[src/rtl/uart_rx_if.sv]
// Byte-side bundle of the UART receiver: valid/ready holding register plus error pulses.
// master = receiver side, slave = downstream consumer.
interface uart_rx_if;
  logic [7:0] rx_data;
  logic       rx_valid;
  logic       rx_ready;
  logic       frame_err;
  logic       overrun;
  logic       parity_err;

  modport master (
    output rx_data, rx_valid, frame_err, overrun, parity_err,
    input  rx_ready
  );

  modport slave (
    input  rx_data, rx_valid, frame_err, overrun, parity_err,
    output rx_ready
  );
endinterface

[src/rtl/uart_rx.sv]
// uart_rx: oversampled UART receiver (8N1), mid-bit sampling, glitch/frame/overrun checks.
// Define UART_RX_PARITY_EN to add a parity bit (8E1/8O1 selected by PARITY_ODD).
module uart_rx #(
  parameter int CLK_FREQ   = 50000000,
  parameter int BAUD_RATE  = 9600,
  parameter int OVERSAMPLE = 16,
  parameter int PARITY_ODD = 0
) (
  input  logic      clk,
  input  logic      rst,
  input  logic      rx,
  uart_rx_if.master bus
);

  localparam int TICK_DIV = CLK_FREQ / (BAUD_RATE * OVERSAMPLE);
  localparam int TCNT_W   = (TICK_DIV > 1) ? $clog2(TICK_DIV) : 1;
  localparam int SCNT_W   = $clog2(OVERSAMPLE);

  localparam logic [TCNT_W-1:0] TICK_LAST = TCNT_W'(TICK_DIV - 1);
  localparam logic [SCNT_W-1:0] SAMP_MID  = SCNT_W'(OVERSAMPLE / 2 - 1);
  localparam logic [SCNT_W-1:0] SAMP_LAST = SCNT_W'(OVERSAMPLE - 1);

  if (TICK_DIV < 1 || OVERSAMPLE < 8 || (OVERSAMPLE % 2) != 0 ||
      PARITY_ODD < 0 || PARITY_ODD > 1) begin : g_param_check
    $error("uart_rx: illegal parameter combination");
  end

  typedef enum logic [2:0] {
    S_IDLE, S_START, S_DATA, S_PARITY, S_STOP, S_BREAK
  } state_t;

  state_t state, state_nxt;

  logic              rx_meta_p0, rx_s, rx_s_d;
  logic              fall, tick;
  logic [TCNT_W-1:0] tick_cnt;
  logic [SCNT_W-1:0] samp_cnt, samp_target;
  logic [2:0]        bit_cnt;
  logic [7:0]        shift_p0;
  logic              start_entry, sample, shift_en, stop_ok, stop_bad;
  logic              par_ok, commit, par_fail;

  // Stage 0/1: two-flop synchroniser, then edge-detect delay
  always_ff @(posedge clk or posedge rst) begin
    if (rst) begin
      rx_meta_p0 <= 1'b1;
      rx_s       <= 1'b1;
      rx_s_d     <= 1'b1;
    end else begin
      rx_meta_p0 <= rx;
      rx_s       <= rx_meta_p0;
      rx_s_d     <= rx_s;
    end
  end

  assign fall = rx_s_d & ~rx_s;
  assign tick = (tick_cnt == TICK_LAST);

  // Tick divider restarts on START entry so the first sample lands mid start-bit
  always_ff @(posedge clk or posedge rst) begin
    if (rst)                       tick_cnt <= '0;
    else if (start_entry || tick)  tick_cnt <= '0;
    else                           tick_cnt <= tick_cnt + 1'b1;
  end

  always_ff @(posedge clk or posedge rst) begin
    if (rst)                     samp_cnt <= '0;
    else if (start_entry)        samp_cnt <= '0;
    else if (tick && state != S_IDLE && state != S_BREAK)
      samp_cnt <= sample ? '0 : samp_cnt + 1'b1;
  end

  // FSM state register
  always_ff @(posedge clk or posedge rst) begin
    if (rst) state <= S_IDLE;
    else     state <= state_nxt;
  end

  // FSM next-state logic
  always_comb begin
    state_nxt = state;
    case (state)
      S_IDLE:   if (fall)   state_nxt = S_START;
      S_START:  if (sample) state_nxt = rx_s ? S_IDLE : S_DATA;
      S_DATA:
        if (sample && bit_cnt == 3'd7) begin
`ifdef UART_RX_PARITY_EN
          state_nxt = S_PARITY;
`else
          state_nxt = S_STOP;
`endif
        end
      S_PARITY: if (sample) state_nxt = S_STOP;
      S_STOP:   if (sample) state_nxt = rx_s ? S_IDLE : S_BREAK;
      S_BREAK:  if (rx_s)   state_nxt = S_IDLE;
      default:  state_nxt = S_IDLE;
    endcase
  end

  // FSM output decode
  always_comb begin
    start_entry = (state == S_IDLE) && fall;
    samp_target = (state == S_START) ? SAMP_MID : SAMP_LAST;
    sample      = tick && (samp_cnt == samp_target) &&
                  (state == S_START || state == S_DATA ||
                   state == S_PARITY || state == S_STOP);
    shift_en    = sample && (state == S_DATA);
    stop_ok     = sample && (state == S_STOP) && rx_s;
    stop_bad    = sample && (state == S_STOP) && !rx_s;
  end

  always_ff @(posedge clk or posedge rst) begin
    if (rst) begin
      bit_cnt  <= '0;
      shift_p0 <= '0;
    end else if (start_entry) begin
      bit_cnt  <= '0;
    end else if (shift_en) begin
      bit_cnt  <= bit_cnt + 1'b1;
      shift_p0 <= {rx_s, shift_p0[7:1]};
    end
  end

`ifdef UART_RX_PARITY_EN
  logic par_en, par_bit_p0;

  assign par_en = sample && (state == S_PARITY);

  always_ff @(posedge clk or posedge rst) begin
    if (rst)         par_bit_p0 <= 1'b0;
    else if (par_en) par_bit_p0 <= rx_s;
  end

  assign par_ok = (par_bit_p0 == ((^shift_p0) ^ 1'(PARITY_ODD)));
`else
  assign par_ok = 1'b1;
`endif

  assign commit   = stop_ok && par_ok;
  assign par_fail = stop_ok && !par_ok;

  // Stage 2: holding register and one-cycle error pulses
  always_ff @(posedge clk or posedge rst) begin
    if (rst) begin
      bus.rx_data    <= '0;
      bus.rx_valid   <= 1'b0;
      bus.frame_err  <= 1'b0;
      bus.overrun    <= 1'b0;
      bus.parity_err <= 1'b0;
    end else begin
      bus.frame_err  <= stop_bad;
      bus.parity_err <= par_fail;
      bus.overrun    <= commit && bus.rx_valid && !bus.rx_ready;
      if (commit && (!bus.rx_valid || bus.rx_ready)) begin
        bus.rx_data  <= shift_p0;
        bus.rx_valid <= 1'b1;
      end else if (bus.rx_valid && bus.rx_ready) begin
        bus.rx_valid <= 1'b0;
      end
    end
  end

endmodule

[src/flat_wrapper.sv]
// flat-port wrapper written by rule: the top's interface ports become plain ports
module uart_rx_flat 
#(
  parameter int CLK_FREQ   = 50000000,
  parameter int BAUD_RATE  = 9600,
  parameter int OVERSAMPLE = 16,
  parameter int PARITY_ODD = 0
)
  (clk, rst, rx, bus_rx_data, bus_rx_valid, bus_frame_err, bus_overrun, bus_parity_err, bus_rx_ready);
  uart_rx_if bus_i ();
  input  logic clk;
  input  logic rst;
  input  logic rx;
  output wire logic [$bits(bus_i.rx_data)-1:0] bus_rx_data;
  output wire logic [$bits(bus_i.rx_valid)-1:0] bus_rx_valid;
  output wire logic [$bits(bus_i.frame_err)-1:0] bus_frame_err;
  output wire logic [$bits(bus_i.overrun)-1:0] bus_overrun;
  output wire logic [$bits(bus_i.parity_err)-1:0] bus_parity_err;
  input wire logic [$bits(bus_i.rx_ready)-1:0] bus_rx_ready;
  assign bus_rx_data = bus_i.rx_data;
  assign bus_rx_valid = bus_i.rx_valid;
  assign bus_frame_err = bus_i.frame_err;
  assign bus_overrun = bus_i.overrun;
  assign bus_parity_err = bus_i.parity_err;
  assign bus_i.rx_ready = bus_rx_ready;
  uart_rx #(.CLK_FREQ(CLK_FREQ), .BAUD_RATE(BAUD_RATE), .OVERSAMPLE(OVERSAMPLE), .PARITY_ODD(PARITY_ODD)) u_core (.clk(clk), .rst(rst), .rx(rx), .bus(bus_i));
endmodule
[config.mk]
export PLATFORM = asap7
export DESIGN_NAME = uart_rx_flat
export DESIGN_NICKNAME = d
export VERILOG_FILES = /design/src/rtl/uart_rx_if.sv /design/src/rtl/uart_rx.sv /design/src/flat_wrapper.sv
export SDC_FILE = /design/constraint.sdc
export NUM_CORES = 1
export LEC_CHECK = 0
export BUFFER_PORTS_ARGS = -buffer_cell BUFx2_ASAP7_75t_R
export CORE_AREA = 3 3 10.4 10.6
export CORNER = BC
export DETAILED_ROUTE_END_ITERATION = 16
export DIE_AREA = 0 0 13.4 13.6
export PLACE_DENSITY = 0.76
export SLEW_MARGIN = 10
export SYNTH_ARGS = -nofsm -noshare
export SYNTH_HDL_FRONTEND = slang
export SYNTH_SLANG_ARGS = --single-unit
[constraint.sdc]
# times in ps, capacitances in fF
create_clock -name clk -period 265 [get_ports clk]
set_clock_uncertainty 15 [all_clocks]
set_input_delay 53 -clock clk [delete_from_list [all_inputs] [get_ports clk]]
set_output_delay 53 -clock clk [all_outputs]
set_load 2 [all_outputs]
Word level (Yosys, flattened, before mapping)
Cells that the tools add are included.
{"block": "op_classes", "bitwise": 3, "muxes": 18, "addsub": 3, "n_reduce_logical": 29, "eq_ne": 15}
{"operator": "3-bit two-way mux", "n": 9}
{"operator": "3-bit one-hot mux with 6 select lines", "n": 1}
{"operator": "4-bit two-way mux", "n": 4}
{"operator": "1-bit logical AND", "n": 14}
{"operator": "2-bit by 1-bit inequality test with 1-bit output (second input constant)", "n": 6}
{"operator": "9-bit by 1-bit adder with 9-bit output (second input constant)", "n": 1}
{"operator": "3-bit equality test (second input constant)", "n": 3}
{"operator": "9-bit equality test (second input constant)", "n": 1}
{"operator": "9-bit two-way mux", "n": 1}
{"operator": "3-bit by 2-bit equality test with 1-bit output (second input constant)", "n": 2}
{"operator": "6-bit AND reduction", "n": 1}
{"operator": "2-bit nonzero test", "n": 3}
{"operator": "1-bit logical OR", "n": 5}
{"operator": "4-bit by 1-bit adder with 4-bit output (second input constant)", "n": 1}
{"operator": "4-bit equality test", "n": 1}
{"operator": "3-bit by 1-bit adder with 3-bit output (second input constant)", "n": 1}
{"operator": "3-bit by 1-bit equality test with 1-bit output (second input constant)", "n": 1}
{"operator": "1-bit logical NOT", "n": 3}
{"operator": "3-bit logical NOT", "n": 1}
{"operator": "3-bit inequality test (second input constant)", "n": 1}
{"operator": "3-bit nonzero test", "n": 1}
{"operator": "1-bit two-way mux", "n": 2}
{"operator": "2-bit two-way mux", "n": 1}
{"operator": "1-bit NOT", "n": 2}
{"operator": "2 further kinds", "n": 2}
{"block": "word_totals", "regBits": 41, "output_inout_bits": 12, "inputBits": 4, "wordCells": 80}

Longest topological paths before layout
Gate-level depths: netlist of run 1.
{"block": "depth", "ltp_word": 9, "ltp_mapped": 8, "ltp_nobuf": 6}

Worst setup path before layout of run 1
No wires, ideal clock.
{"block": "synth_timing", "path_type": "reg2reg", "startpoint": "register u_core.tick_cnt[0]", "endpoint": "register, netlist name u_core.bus.rx_data[7]", "stages_incl_launch_ff": 9, "path_slack_ps": 33.7, "required_time_ps": 235.4, "synth_period_minus_slack_ps": 231.3, "path_buffers": 2, "setup_ps": 14.6, "arrival_time_ps": 201.6, "path_cell_list": "DFFASRHQNx1 > AND2x2 > AND5x2 > NAND2x2 > OR5x1 > BUFx6f > BUFx6f > NAND2x1 > OA21x2"}
{"block": "synth_via", "elab_chain_len": 6}
{"item": "start: declaration", "line_no": "uart_rx.sv:36", "text": "logic [TCNT_W-1:0] tick_cnt;"}
{"item": "start signal: assignment", "line_no": "uart_rx.sv:63", "text": "else tick_cnt <= tick_cnt + 1'b1;"}
{"item": "9-bit equality test", "line_no": "uart_rx.sv:57", "text": "assign tick = (tick_cnt == TICK_LAST);"}
{"item": "1-bit logical AND (2 in a row)", "line_no": "uart_rx.sv:104", "text": "sample = tick && (samp_cnt == samp_target) &&"}
{"item": "1-bit logical AND (2 in a row)", "line_no": "uart_rx.sv:108", "text": "stop_ok = sample && (state == S_STOP) && rx_s;"}
{"item": "1-bit logical AND", "line_no": "uart_rx.sv:154", "text": "if (commit && (!bus.rx_valid || bus.rx_ready)) begin"}
No other way between the ends.
A chain may end at the register's enable or synchronous reset.

Worst setup path in the final report of run 1
{"block": "layout_timing", "startpoint": "register u_core.state[0]", "endpoint": "register u_core.bit_cnt[1]"}
{"block": "layout_via", "elab_chain_len": 7, "word_cells_on_any_way": 16, "cone_classes": "eq/ne: 5; mux: 2; reduce/logical: 9"}
{"item": "start: declaration", "line_no": "uart_rx.sv:32", "text": "state_t state, state_nxt;"}
{"item": "start signal: assignment", "line_no": "uart_rx.sv:76", "text": "else state <= state_nxt;"}
{"item": "3-bit by 1-bit equality test with 1-bit output / 3-bit by 2-bit equality test with 1-bit output (equally long branches)", "line_no": "uart_rx.sv:103, uart_rx.sv:105, uart_rx.sv:107"}
{"item": "4-bit two-way mux / 1-bit logical OR (equally long branches)", "line_no": "uart_rx.sv:103, uart_rx.sv:105"}
{"item": "4-bit equality test / 1-bit logical OR (equally long branches)", "line_no": "uart_rx.sv:104, uart_rx.sv:105"}
{"item": "1-bit logical AND / 1-bit logical OR (equally long branches)", "line_no": "uart_rx.sv:104, uart_rx.sv:106"}
{"item": "1-bit logical AND", "line_no": "uart_rx.sv:104"}
{"item": "1-bit logical AND", "line_no": "uart_rx.sv:107", "text": "shift_en = sample && (state == S_DATA);"}
{"item": "2-bit nonzero test (no source line)"}
{"item": "end signal: assignment", "line_no": "uart_rx.sv:119", "text": "bit_cnt <= bit_cnt + 1'b1;"}
{"item": "end: declaration", "line_no": "uart_rx.sv:38", "text": "logic [2:0] bit_cnt;"}
Several ways; a longest one is shown, not always the timed one.

==> flow_metrics.py, run 1 <==
metrics = {
    "cts": {
        "cts_buffer_depth": 2,
        "htree_levels": 2,
        "cts_tree": "done",
        "cts_setup_buffers": 0,
        "clk_latency_ps": 40,
        "cts_hold_buf": 1,
        "path_clk_slew_ps": 28,
        "clock_sinks": 41,
        "cts-root-buf": "BUFx2",
        "cts_resized": 0,
        "cts_made_buffers": 5,
    },
    "route": {
        "wl_um": 480,
        "m4WireLength_um": 40,
        "drtIter0Drc": 69,
        "wire_per_inst_um": 1.50,
        "route.detailed.drc": 0,
        "dr.pass1.iters": 3,
        "viasPerCell": 5.67,
        "wl_m2_um": 179,
        "route.m3.wl_um": 249,
        "drtAntennaViolNets": 0,
        "num_vias": 1808,
    },
    "logic_synthesis": {
        "ys_seq_area_share_pct": 52.3,
        "synthArstFlopShare_pct": 100,
        "synthDominantCellAreaShare_pct": 52.3,
        "yosysWarnings": 1,
        "synth_area_leaders": "DFFASRHQNx1 52%, NAND2x1 7.4%, OA21x2 6.5%, INVx1 5.2%, AND3x1 4.7%",
        "avgSynthCellArea_sq_um": 0.146,
        "syn_area_sq_um": 29.7,
        "synth_top_area_cell": "DFFASRHQNx1",
        "synth_flop_cell": "DFFASRHQNx1",
        "ys_types": 28,
        "synth_cells": 204,
        "ys_ff_latch": 41,
    },
    "layout": {
        "area_delta_synth_final_pct": 16.5,
        "fin_nets": 268,
        "utilization_pct": 64.6,
        "antennaDiodeCount": 0,
        "drive_above_1_share_pct": 27.2,
    },
    "power_and_ir_drop": {
        "p_sw_share_pct": 38.6,
        "power_frac_seq_pct": 42.9,
        "p_int_mw": 0.356,
        "power_density_nw_per_um2": 16800,
        "p_total_mw": 0.580,
        "clkPwrFrac_pct": 21.6,
        "p_leak_nw": 16.0,
        "share_comb_of_total_power_pct": 35.5,
        "ir_drop_uv": 3140,
        "p_sw_mw": 0.224,
    },
    "die": {
        "die_x_um": 13.4,
        "die_h_um": 13.6,
        "die-area_sq_um": 182,
        "start_util_pct": 55.5,
        "pin_count": 16,
        "rows": 27,
        "core_area_sq_um": 53.5,
    },
    "placed_design": {
        "gp_congestion": 0.527,
        "pre_cts_ws_ps": 29.5,
        "port_buffers": 14,
        "dp_hpwl_um": 373,
    },
    "global_route": {
        "gr-total-overflow": 0,
        "grt_pass1_wl_um": 801,
        "grt_pass1_vias": 1700,
        "grt_max_degree": 23,
        "grt.total_usage_pct": 3.35,
    },
    "worst_hold_path": {
        "holdPathStages": 2,
        "hold_path_class": "primary input to register",
        "holdPathEnd": "u_core.rx_meta_p0",
        "holdCritStartpoint": "rx",
    },
    "sta": {
        "final_hold_viol_count": 0,
        "fmax_mhz": 4100,
        "fin_setup_tns_ps": 0,
        "max_slew_margin_pct": 64.4,
        "worst_slew_pin_slew_ps": 114,
        "rsz0062_at_grt": "no",
        "period_share_pct": 92.0,
        "finalHoldWorstSlack_ps": 6.13,
        "setup_ws_ps": 21.3,
        "fin_crit_ps": 244,
        "setup_viol": 0,
        "maxSlewViolCount": 0,
    },
    "critical_path": {
        "r2r_slack_ps": 21,
        "worstPathArrival_ps": 256,
        "rr_startpoint": "u_core.state[0]",
        "crit_chain": "INVx1 > AND4x1 > OAI21x1 > OR5x1 > BUFx6f > OAI21x1 > AND3x2",
        "worst_setup_path_start_kind": "register",
        "endpoint_kind": "register",
        "cpMostUsedCell": "OAI21x1",
        "slowest_stage": "DFFASRHQNx1",
        "crit_fanout": 22,
        "reg2reg_to": "u_core.bit_cnt[1]",
        "worstSetupPathType": "register to register",
        "cp.required_ps": 277,
        "cpPeakStageDelay_ps": 62,
        "ff2ff_path_depth": 7,
    },
    "flow_run": {
        "max_cap_violations": 0,
    },
    "status": {
        "status": "finished, final reports clean",
    },
}
[cells in the mapped netlist, drive strengths merged, types with 2 or more instances]
library cell and instances:
AND5 2, AND2 7, AO21 6, OR5 2, AND3 18, INV 35
NAND2 26, OR2 7, AND4 2, OA21 19, DFFASRHQN 41, OAI21 5
AOI21 6, OR3 9, BUF 9, XNOR2 3
[metal layers]
layer,part of all wire (%),GRT usage [%],up-vias
M4,8.3,1.22,11
M7,0,0,-
M3,52,6.78,76
M2,37,7.27,994
M6,0,0,0
M5,2.1,0.875,0
M1,-,-,727
[worst max-delay path by stage]
stage	from	end
2_1_floorplan	u_core.tick_cnt[0]	u_core.bus.rx_data[7]
3_3_place_gp	u_core.state[2]	u_core.samp_cnt[3]
3_5_place_dp	u_core.state[0]	u_core.bit_cnt[2]
4_1_cts	u_core.state[0]	u_core.bit_cnt[2]
5_1_grt	u_core.state[0]	u_core.bit_cnt[2]
6_report	u_core.state[0]	u_core.bit_cnt[1]
[cell usage in the layout (no fill, tap or decap), types with 2 or more instances in the layout]
master / count
OA21x2: 19
AND4x1: 2
BUFx2: 20
AO21x1: 6
OR2x2: 7
AND2x2: 7
OR5x1: 2
TIEHIx1: 41
DFFASRHQNx1: 41
AOI21x1: 6
XNOR2x2: 3
BUFx3: 6
AND3x1: 16
INVx1: 35
OR3x1: 9
NAND2x1: 25
AND3x2: 2
OAI21x1: 5
[worst max-delay path: cells and delay by family (launching register included)]
| family | cells | cell delay (ps) |
|---|---|---|
| and+or+nand+nor | 3 | 85 |
| DFF | 1 | 62 |
| buffers and inverters | 2 | 43 |
| AOI/OAI and AO/OA | 2 | 23 |
[power by group through the flow]
| stage | registers, mW | clock network [mW] | logic, mW |
|---|---|---|---|
| floorplan | 0.238 | 0 | 0.196 |
| global placement | 0.254 | 0 | 0.203 |
| detailed placement | 0.254 | 0 | 0.205 |
| CTS | 0.249 | 0.128 | 0.205 |
| global route | 0.252 | 0.133 | 0.216 |
| finish | 0.249 | 0.125 | 0.206 |
[kinds of logic (layout without fill, tap and decap cells)]
kind of cell	count (synthesis)	count (layout)	synth area share (%)
compound gates	37	37	13.0
xor+xnor	4	4	2.16
buf+inv	44	65	8.15
flops	41	41	52.3
other cells	2	42	0.295
simple gates	76	76	24.1
[layout make-up]
cell class	instances	area, sq um
Fill cell	275	18.9
Sequential cell	41	15.5
Multi-Input combinational cell	117	11.6
Tie cell	42	1.84
Timing Repair Buffer	22	1.76
Tap cell	54	1.57
Inverter	35	1.53
Clock buffer	6	0.539
Clock inverter	2	0.160
[stage by stage]
step | instance area (sq um) | cells
2_1_floorplan | 31.4 | 244
3_3_place_gp | 33.8 | 310
3_5_place_dp | 33.8 | 310
4_1_cts | 34.6 | 319
5_1_grt | 34.6 | 319
6_report | 34.6 | 319
[registers in the layout, indices dropped and copies added (netlist names)]
signal                count
u_core.tick_cnt           9
u_core.bus.rx_data        8
u_core.shift_p0           8
u_core.samp_cnt           4
u_core.bit_cnt            3
u_core.state              3
u_core.bus.frame_err      1
u_core.bus.overrun        1
u_core.bus.rx_valid       1
u_core.rx_meta_p0         1
u_core.rx_s               1
u_core.rx_s_d             1
Note: power is estimated with default switching activity, not from simulation.
==> inputs of run 2 (changes only) <==
- GPL_TIMING_DRIVEN: unset -> 0
- RECOVER_POWER: unset -> 100
==> run 2 against run 1 <==
Hold slack worse by 0.30 ps. Combinational power is 4% higher. Largest power group unchanged. Largest cell class unchanged. Register-to-register slack worse by 9.6 ps.
==> flow_metrics.py, run 2 (synthesized netlist as in run 1, its figures left out) <==
metrics = {
    "sta": {
        "rsz0062_at_grt": "no",
        "fin_crit_ps": 253,
        "max_slew_margin_pct": 21.2,
        "setup_viol": 0,
        "final_hold_viol_count": 0,
        "fmax_mhz": 3950,
        "worst_slew_pin_slew_ps": 252,
        "period_share_pct": 95.6,
        "maxSlewViolCount": 0,
        "fin_setup_tns_ps": 0,
    },
    "cts": {
        "cts_buffer_depth": 2,
        "clk_latency_ps": 42,
        "clock_sinks": 41,
        "cts_resized": 0,
        "cts-root-buf": "BUFx2",
        "htree_levels": 2,
        "cts_tree": "done",
        "cts_made_buffers": 5,
        "path_clk_slew_ps": 30,
        "cts_setup_buffers": 0,
    },
    "layout": {
        "area_delta_synth_final_pct": 16.6,
        "top_regs": "u_core.tick_cnt: 9 flops, u_core.bus.rx_data: 8 flops, u_core.shift_p0: 8 flops",
        "final_cell_mix": "41 x DFFASRHQNx1, 41 x TIEHIx1, 35 x INVx1",
        "antennaDiodeCount": 0,
        "largest_reg_flops": 9,
        "drive_above_1_share_pct": 27.3,
        "fin_nets": 270,
        "regMostFlops": "u_core.tick_cnt",
        "final_cells": 321,
        "final_area_sq_um": 34.6,
    },
    "die": {
        "die_x_um": 13.4,
        "die-area_sq_um": 182,
        "start_util_pct": 55.5,
        "die_h_um": 13.6,
        "pin_count": 16,
        "core_area_sq_um": 53.5,
        "rows": 27,
    },
    "route": {
        "num_vias": 1821,
        "wire_per_inst_um": 1.45,
        "drtAntennaViolNets": 0,
        "wl_m2_um": 197,
        "dr.pass1.iters": 2,
        "route.detailed.drc": 0,
        "viasPerCell": 5.67,
        "m4WireLength_um": 34,
        "route.m3.wl_um": 225,
        "wl_um": 466,
        "drtIter0Drc": 37,
    },
    "placed_design": {
        "gp_congestion": 0.518,
        "port_buffers": 14,
        "dp_hpwl_um": 345,
        "dp_cells": 312,
        "place_area_sq_um": 34.0,
    },
    "global_route": {
        "grt.total_usage_pct": 3.31,
        "grt_max_degree": 42,
        "grt_pass1_vias": 1688,
        "gr-total-overflow": 0,
        "grt_pass1_wl_um": 790,
    },
    "power_and_ir_drop": {
        "p_int_mw": 0.355,
        "clkPwrFrac_pct": 21.9,
        "power_frac_seq_pct": 41.0,
        "ir_drop_uv": 4110,
        "power_density_nw_per_um2": 16700,
        "p_sw_mw": 0.223,
        "p_sw_share_pct": 38.6,
        "p_leak_nw": 16.5,
        "share_comb_of_total_power_pct": 37.2,
        "p_total_mw": 0.578,
    },
    "critical_path": {
        "worstSetupPathType": "register to register",
        "endpoint_kind": "register",
        "worst_setup_path_start_kind": "register",
        "cp.required_ps": 278,
        "worstPathArrival_ps": 266,
        "crit_fanout": 10,
    },
    "worst_hold_path": {
        "hold_path_class": "primary input to register",
    },
    "status": {
        "status": "finished, final reports clean",
    },
    "flow_run": {
        "max_cap_violations": 0,
    },
}
==> run 2: critical path, cell delays in order, from the launching register on <==
cell and delay, ps:
DFFASRHQNx1 58, AND2x2 21, AND5x1 38, NAND2x2 11, OR5x1 35, BUFx6f 18, BUFx6f 17, NAND2x1 8
OA21x2 16
==> run 2: cell type report <==
cell class,instances,area (sq um)
plain buffers,9,0.875
clock buffers,6,0.539
clock inverters,2,0.160
fillers,301,18.9
inverters,35,1.53
multi-input cells,117,11.5
flip-flops and latches,41,15.5
well taps,54,1.57
tie cells,42,1.84
repair buffers,15,1.09
==> run 2: stage by stage <==
step                setup slack, ps  hold WS [ps]  utilization, %
floorplan                      33.7          15.8               -
global placement               21.6          16.1            63.6
detailed placement             19.4          16.1            63.6
CTS                            15.4          4.53            65.0
global route                   4.77          2.63            64.7
finish                         11.7          5.83            64.7
==> run 2: final timing paths <==
| path | slack (ps) | end | cells after the start | from |
|---|---|---|---|---|
| min reg2reg | 16 | u_core.rx_s | 1 | u_core.rx_meta_p0 |
| max | 12 | u_core.bus.rx_data[0] | 8 | u_core.tick_cnt[0] |
| max reg2reg | 12 | u_core.bus.rx_data[0] | 8 | u_core.tick_cnt[0] |
| min | 6 | u_core.rx_meta_p0 | 2 | rx |
| max in group asynchronous | 92 | u_core.rx_meta_p0 | 2 | rst |
| min in group asynchronous | 55 | u_core.bus.rx_data[7] | 2 | rst |
==> run 2: timing repair <==
action,4_1_cts,5_1_grt
setup endpoints to repair,0,0
hold buffers,1,0
hold endpoints to repair,1,0
==> run 2: routing by layer <==
metal  vias up  part of all wire [%]  global-route usage, %
M7           -                     0                      0
M6           0                     0                      0
M5           0                   1.7                  0.942
M4          15                   7.3                   1.22
M3          68                    48                   6.20
M2        1007                    42                   7.70
M1         731                     -                      -
==> run 2: power by group through the flow <==
stage          registers [mW]  logic [mW]  clock network (mW)
3_3_place_gp            0.241       0.214                   0
5_1_grt                 0.240       0.225               0.136
3_5_place_dp            0.243       0.215                   0
2_1_floorplan           0.238       0.196                   0
4_1_cts                 0.238       0.216               0.130
6_report                0.237       0.215               0.127
==> inputs of run 3 (changes only) <==
- CORE_AREA: 3 3 10.4 10.6 -> 3 3 9.8 11.3
- DIE_AREA: 0 0 13.4 13.6 -> 0 0 12.8 14.3
- PLACE_DENSITY: 0.76 -> 0.75
==> run 3 against run 2 <==
Via count shrank 0.99%. Register-to-register slack better by 3 ps. Critical path type unchanged. First-iteration DRC count up 110%. Setup slack improved by 3.4 ps. Cell area increased by 0.80%. Clock power is 3% lower. Critical endpoint unchanged. Fmax up 1.4%. Critical path depth is the same. Sequential share of layout area fell by 0.36 points. Die area grew 0.44%. Global-route usage down 0.16 points. Highest routed layer unchanged. Total power shrank 0.89%.
==> flow_metrics.py, run 3 (synthesized netlist as in run 1, its figures left out) <==
metrics = {
    "status": {
        "status": "finished, final reports clean",
    },
    "critical_path": {
        "crit_fanout": 10,
        "rr_startpoint": "u_core.tick_cnt[0]",
        "crit_chain": "AND2x2 > AND5x2 > NAND2x2 > OR5x1 > BUFx6f > BUFx6f > NAND2x1 > OA21x2",
        "crit_buf_inv": 2,
        "cp.required_ps": 275,
        "cpMostUsedCell": "BUFx6f",
        "worst_setup_path_start_kind": "register",
        "slowest_stage": "DFFASRHQNx1",
        "cpPeakStageDelay_ps": 57,
        "worstPathArrival_ps": 260,
        "endpoint_kind": "register",
        "timing.critical_path.from": "u_core.tick_cnt[0]",
        "worstSetupPathType": "register to register",
        "critPathTopFamily": "simple AND/OR/NAND/NOR gates",
    },
    "global_route": {
        "grt_max_degree": 42,
        "grt_pass1_vias": 1643,
        "gr-total-overflow": 0,
        "grt_pass1_wl_um": 771,
        "grt.total_usage_pct": 3.14,
    },
    "cts": {
        "path_clk_slew_ps": 26,
        "cts_setup_buffers": 0,
        "clock_sinks": 41,
        "cts_buffer_depth": 2,
        "htree_levels": 2,
        "cts_tree": "done",
        "cts-root-buf": "BUFx2",
        "cts_resized": 0,
        "clk_latency_ps": 39,
        "cts_made_buffers": 5,
    },
    "die": {
        "die_x_um": 12.8,
        "rows": 29,
        "start_util_pct": 56.2,
        "die_h_um": 14.3,
        "die-area_sq_um": 183,
        "pin_count": 16,
        "core_area_sq_um": 52.9,
    },
    "sta": {
        "rsz0062_at_grt": "no",
        "maxSlewViolCount": 0,
        "worst_slew_pin_slew_ps": 252,
        "setup_ws_ps": 15.2,
        "fmax_mhz": 4000,
        "fin_crit_ps": 250,
        "max_slew_margin_pct": 21.2,
        "fin_setup_tns_ps": 0,
        "period_share_pct": 94.3,
        "setup_viol": 0,
        "final_hold_viol_count": 0,
    },
    "layout": {
        "largest_reg_flops": 9,
        "antennaDiodeCount": 0,
        "drive_above_1_share_pct": 27.7,
        "fillCellCount": 290,
        "area_delta_synth_final_pct": 17.5,
        "final_cell_mix": "41 x DFFASRHQNx1, 41 x TIEHIx1, 35 x INVx1",
        "top_regs": "u_core.tick_cnt: 9 flops, u_core.bus.rx_data: 8 flops, u_core.shift_p0: 8 flops",
        "regMostFlops": "u_core.tick_cnt",
        "utilization_pct": 66.0,
        "fin_nets": 270,
    },
    "power_and_ir_drop": {
        "share_comb_of_total_power_pct": 37.2,
        "clkPwrFrac_pct": 21.4,
        "p_total_mw": 0.573,
        "power_density_nw_per_um2": 16400,
        "p_leak_nw": 16.5,
        "power_frac_seq_pct": 41.3,
        "ir_drop_uv": 3520,
        "p_sw_mw": 0.216,
        "p_int_mw": 0.357,
        "p_sw_share_pct": 37.7,
    },
    "route": {
        "wl_um": 440,
        "drtIter0Drc": 77,
        "dr.pass1.iters": 2,
        "drtAntennaViolNets": 0,
        "wire_per_inst_um": 1.35,
        "viasPerCell": 5.55,
        "num_vias": 1803,
        "route.detailed.drc": 0,
    },
    "placed_design": {
        "pre_cts_ws_ps": 20.4,
        "dp_hpwl_um": 331,
        "gp_congestion": 0.504,
        "port_buffers": 14,
    },
    "worst_hold_path": {
        "hold_path_class": "primary input to register",
        "holdCritStartpoint": "rx",
    },
    "flow_run": {
        "max_cap_violations": 0,
    },
}
run 3: area by class of cell:
type | count | area [sq um] | area share (%)
repair buffers | 15 | 1.09 | 3.13
tie cells | 42 | 1.84 | 5.26
plain buffers | 9 | 0.875 | 2.51
well taps | 58 | 1.69 | 4.85
clock inverters | 1 | 0.0729 | 0.209
flip-flops and latches | 41 | 15.5 | 44.5
multi-input cells | 117 | 11.6 | 33.4
clock buffers | 7 | 0.612 | 1.75
inverters | 35 | 1.53 | 4.39
run 3: timing repair:
item,4_1_cts,5_1_grt
hold endpoints to repair,1,0
endpoints found under the setup margin,0,0
hold buffers,1,0
run 3: power by group through the flow:
stage                     Clock, mW  Sequential (mW)  Combinational, mW
after CTS                     0.125            0.237              0.215
final                         0.123            0.237              0.213
after global routing          0.132            0.240              0.226
after global placement            0            0.242              0.212
after detailed placement          0            0.243              0.213
after floorplan                   0            0.238              0.196
run 3: metrics by stage:
step	cell area [sq um]	cells	hold WS, ps
3_3_place_gp	34.2	316	16.0
6_report	34.9	325	6.72
5_1_grt	34.9	325	2.95
4_1_cts	34.9	325	5.40
2_1_floorplan	31.4	244	15.8
3_5_place_dp	34.2	316	16.1
run 3: final timing paths:
path,endpoint,slack [ps],cells past startpoint
min reg2reg,u_core.rx_s,16,1
max,u_core.bus.rx_data[0],15,8
min,u_core.rx_meta_p0,7,2
min in group asynchronous,u_core.tick_cnt[7],59,2
max reg2reg,u_core.bus.rx_data[0],15,8
max in group asynchronous,u_core.rx_s_d,93,2
run 3: routing by layer:
layer / up-vias / GRT usage, % / wire, um
M1: 731 / - / -
M2: 986 / 7.30 / 181
M3: 75 / 5.85 / 212
M4: 11 / 1.21 / 35
M5: 0 / 0.947 / 11
M6: 0 / 0 / 0
M7: - / 0 / 0
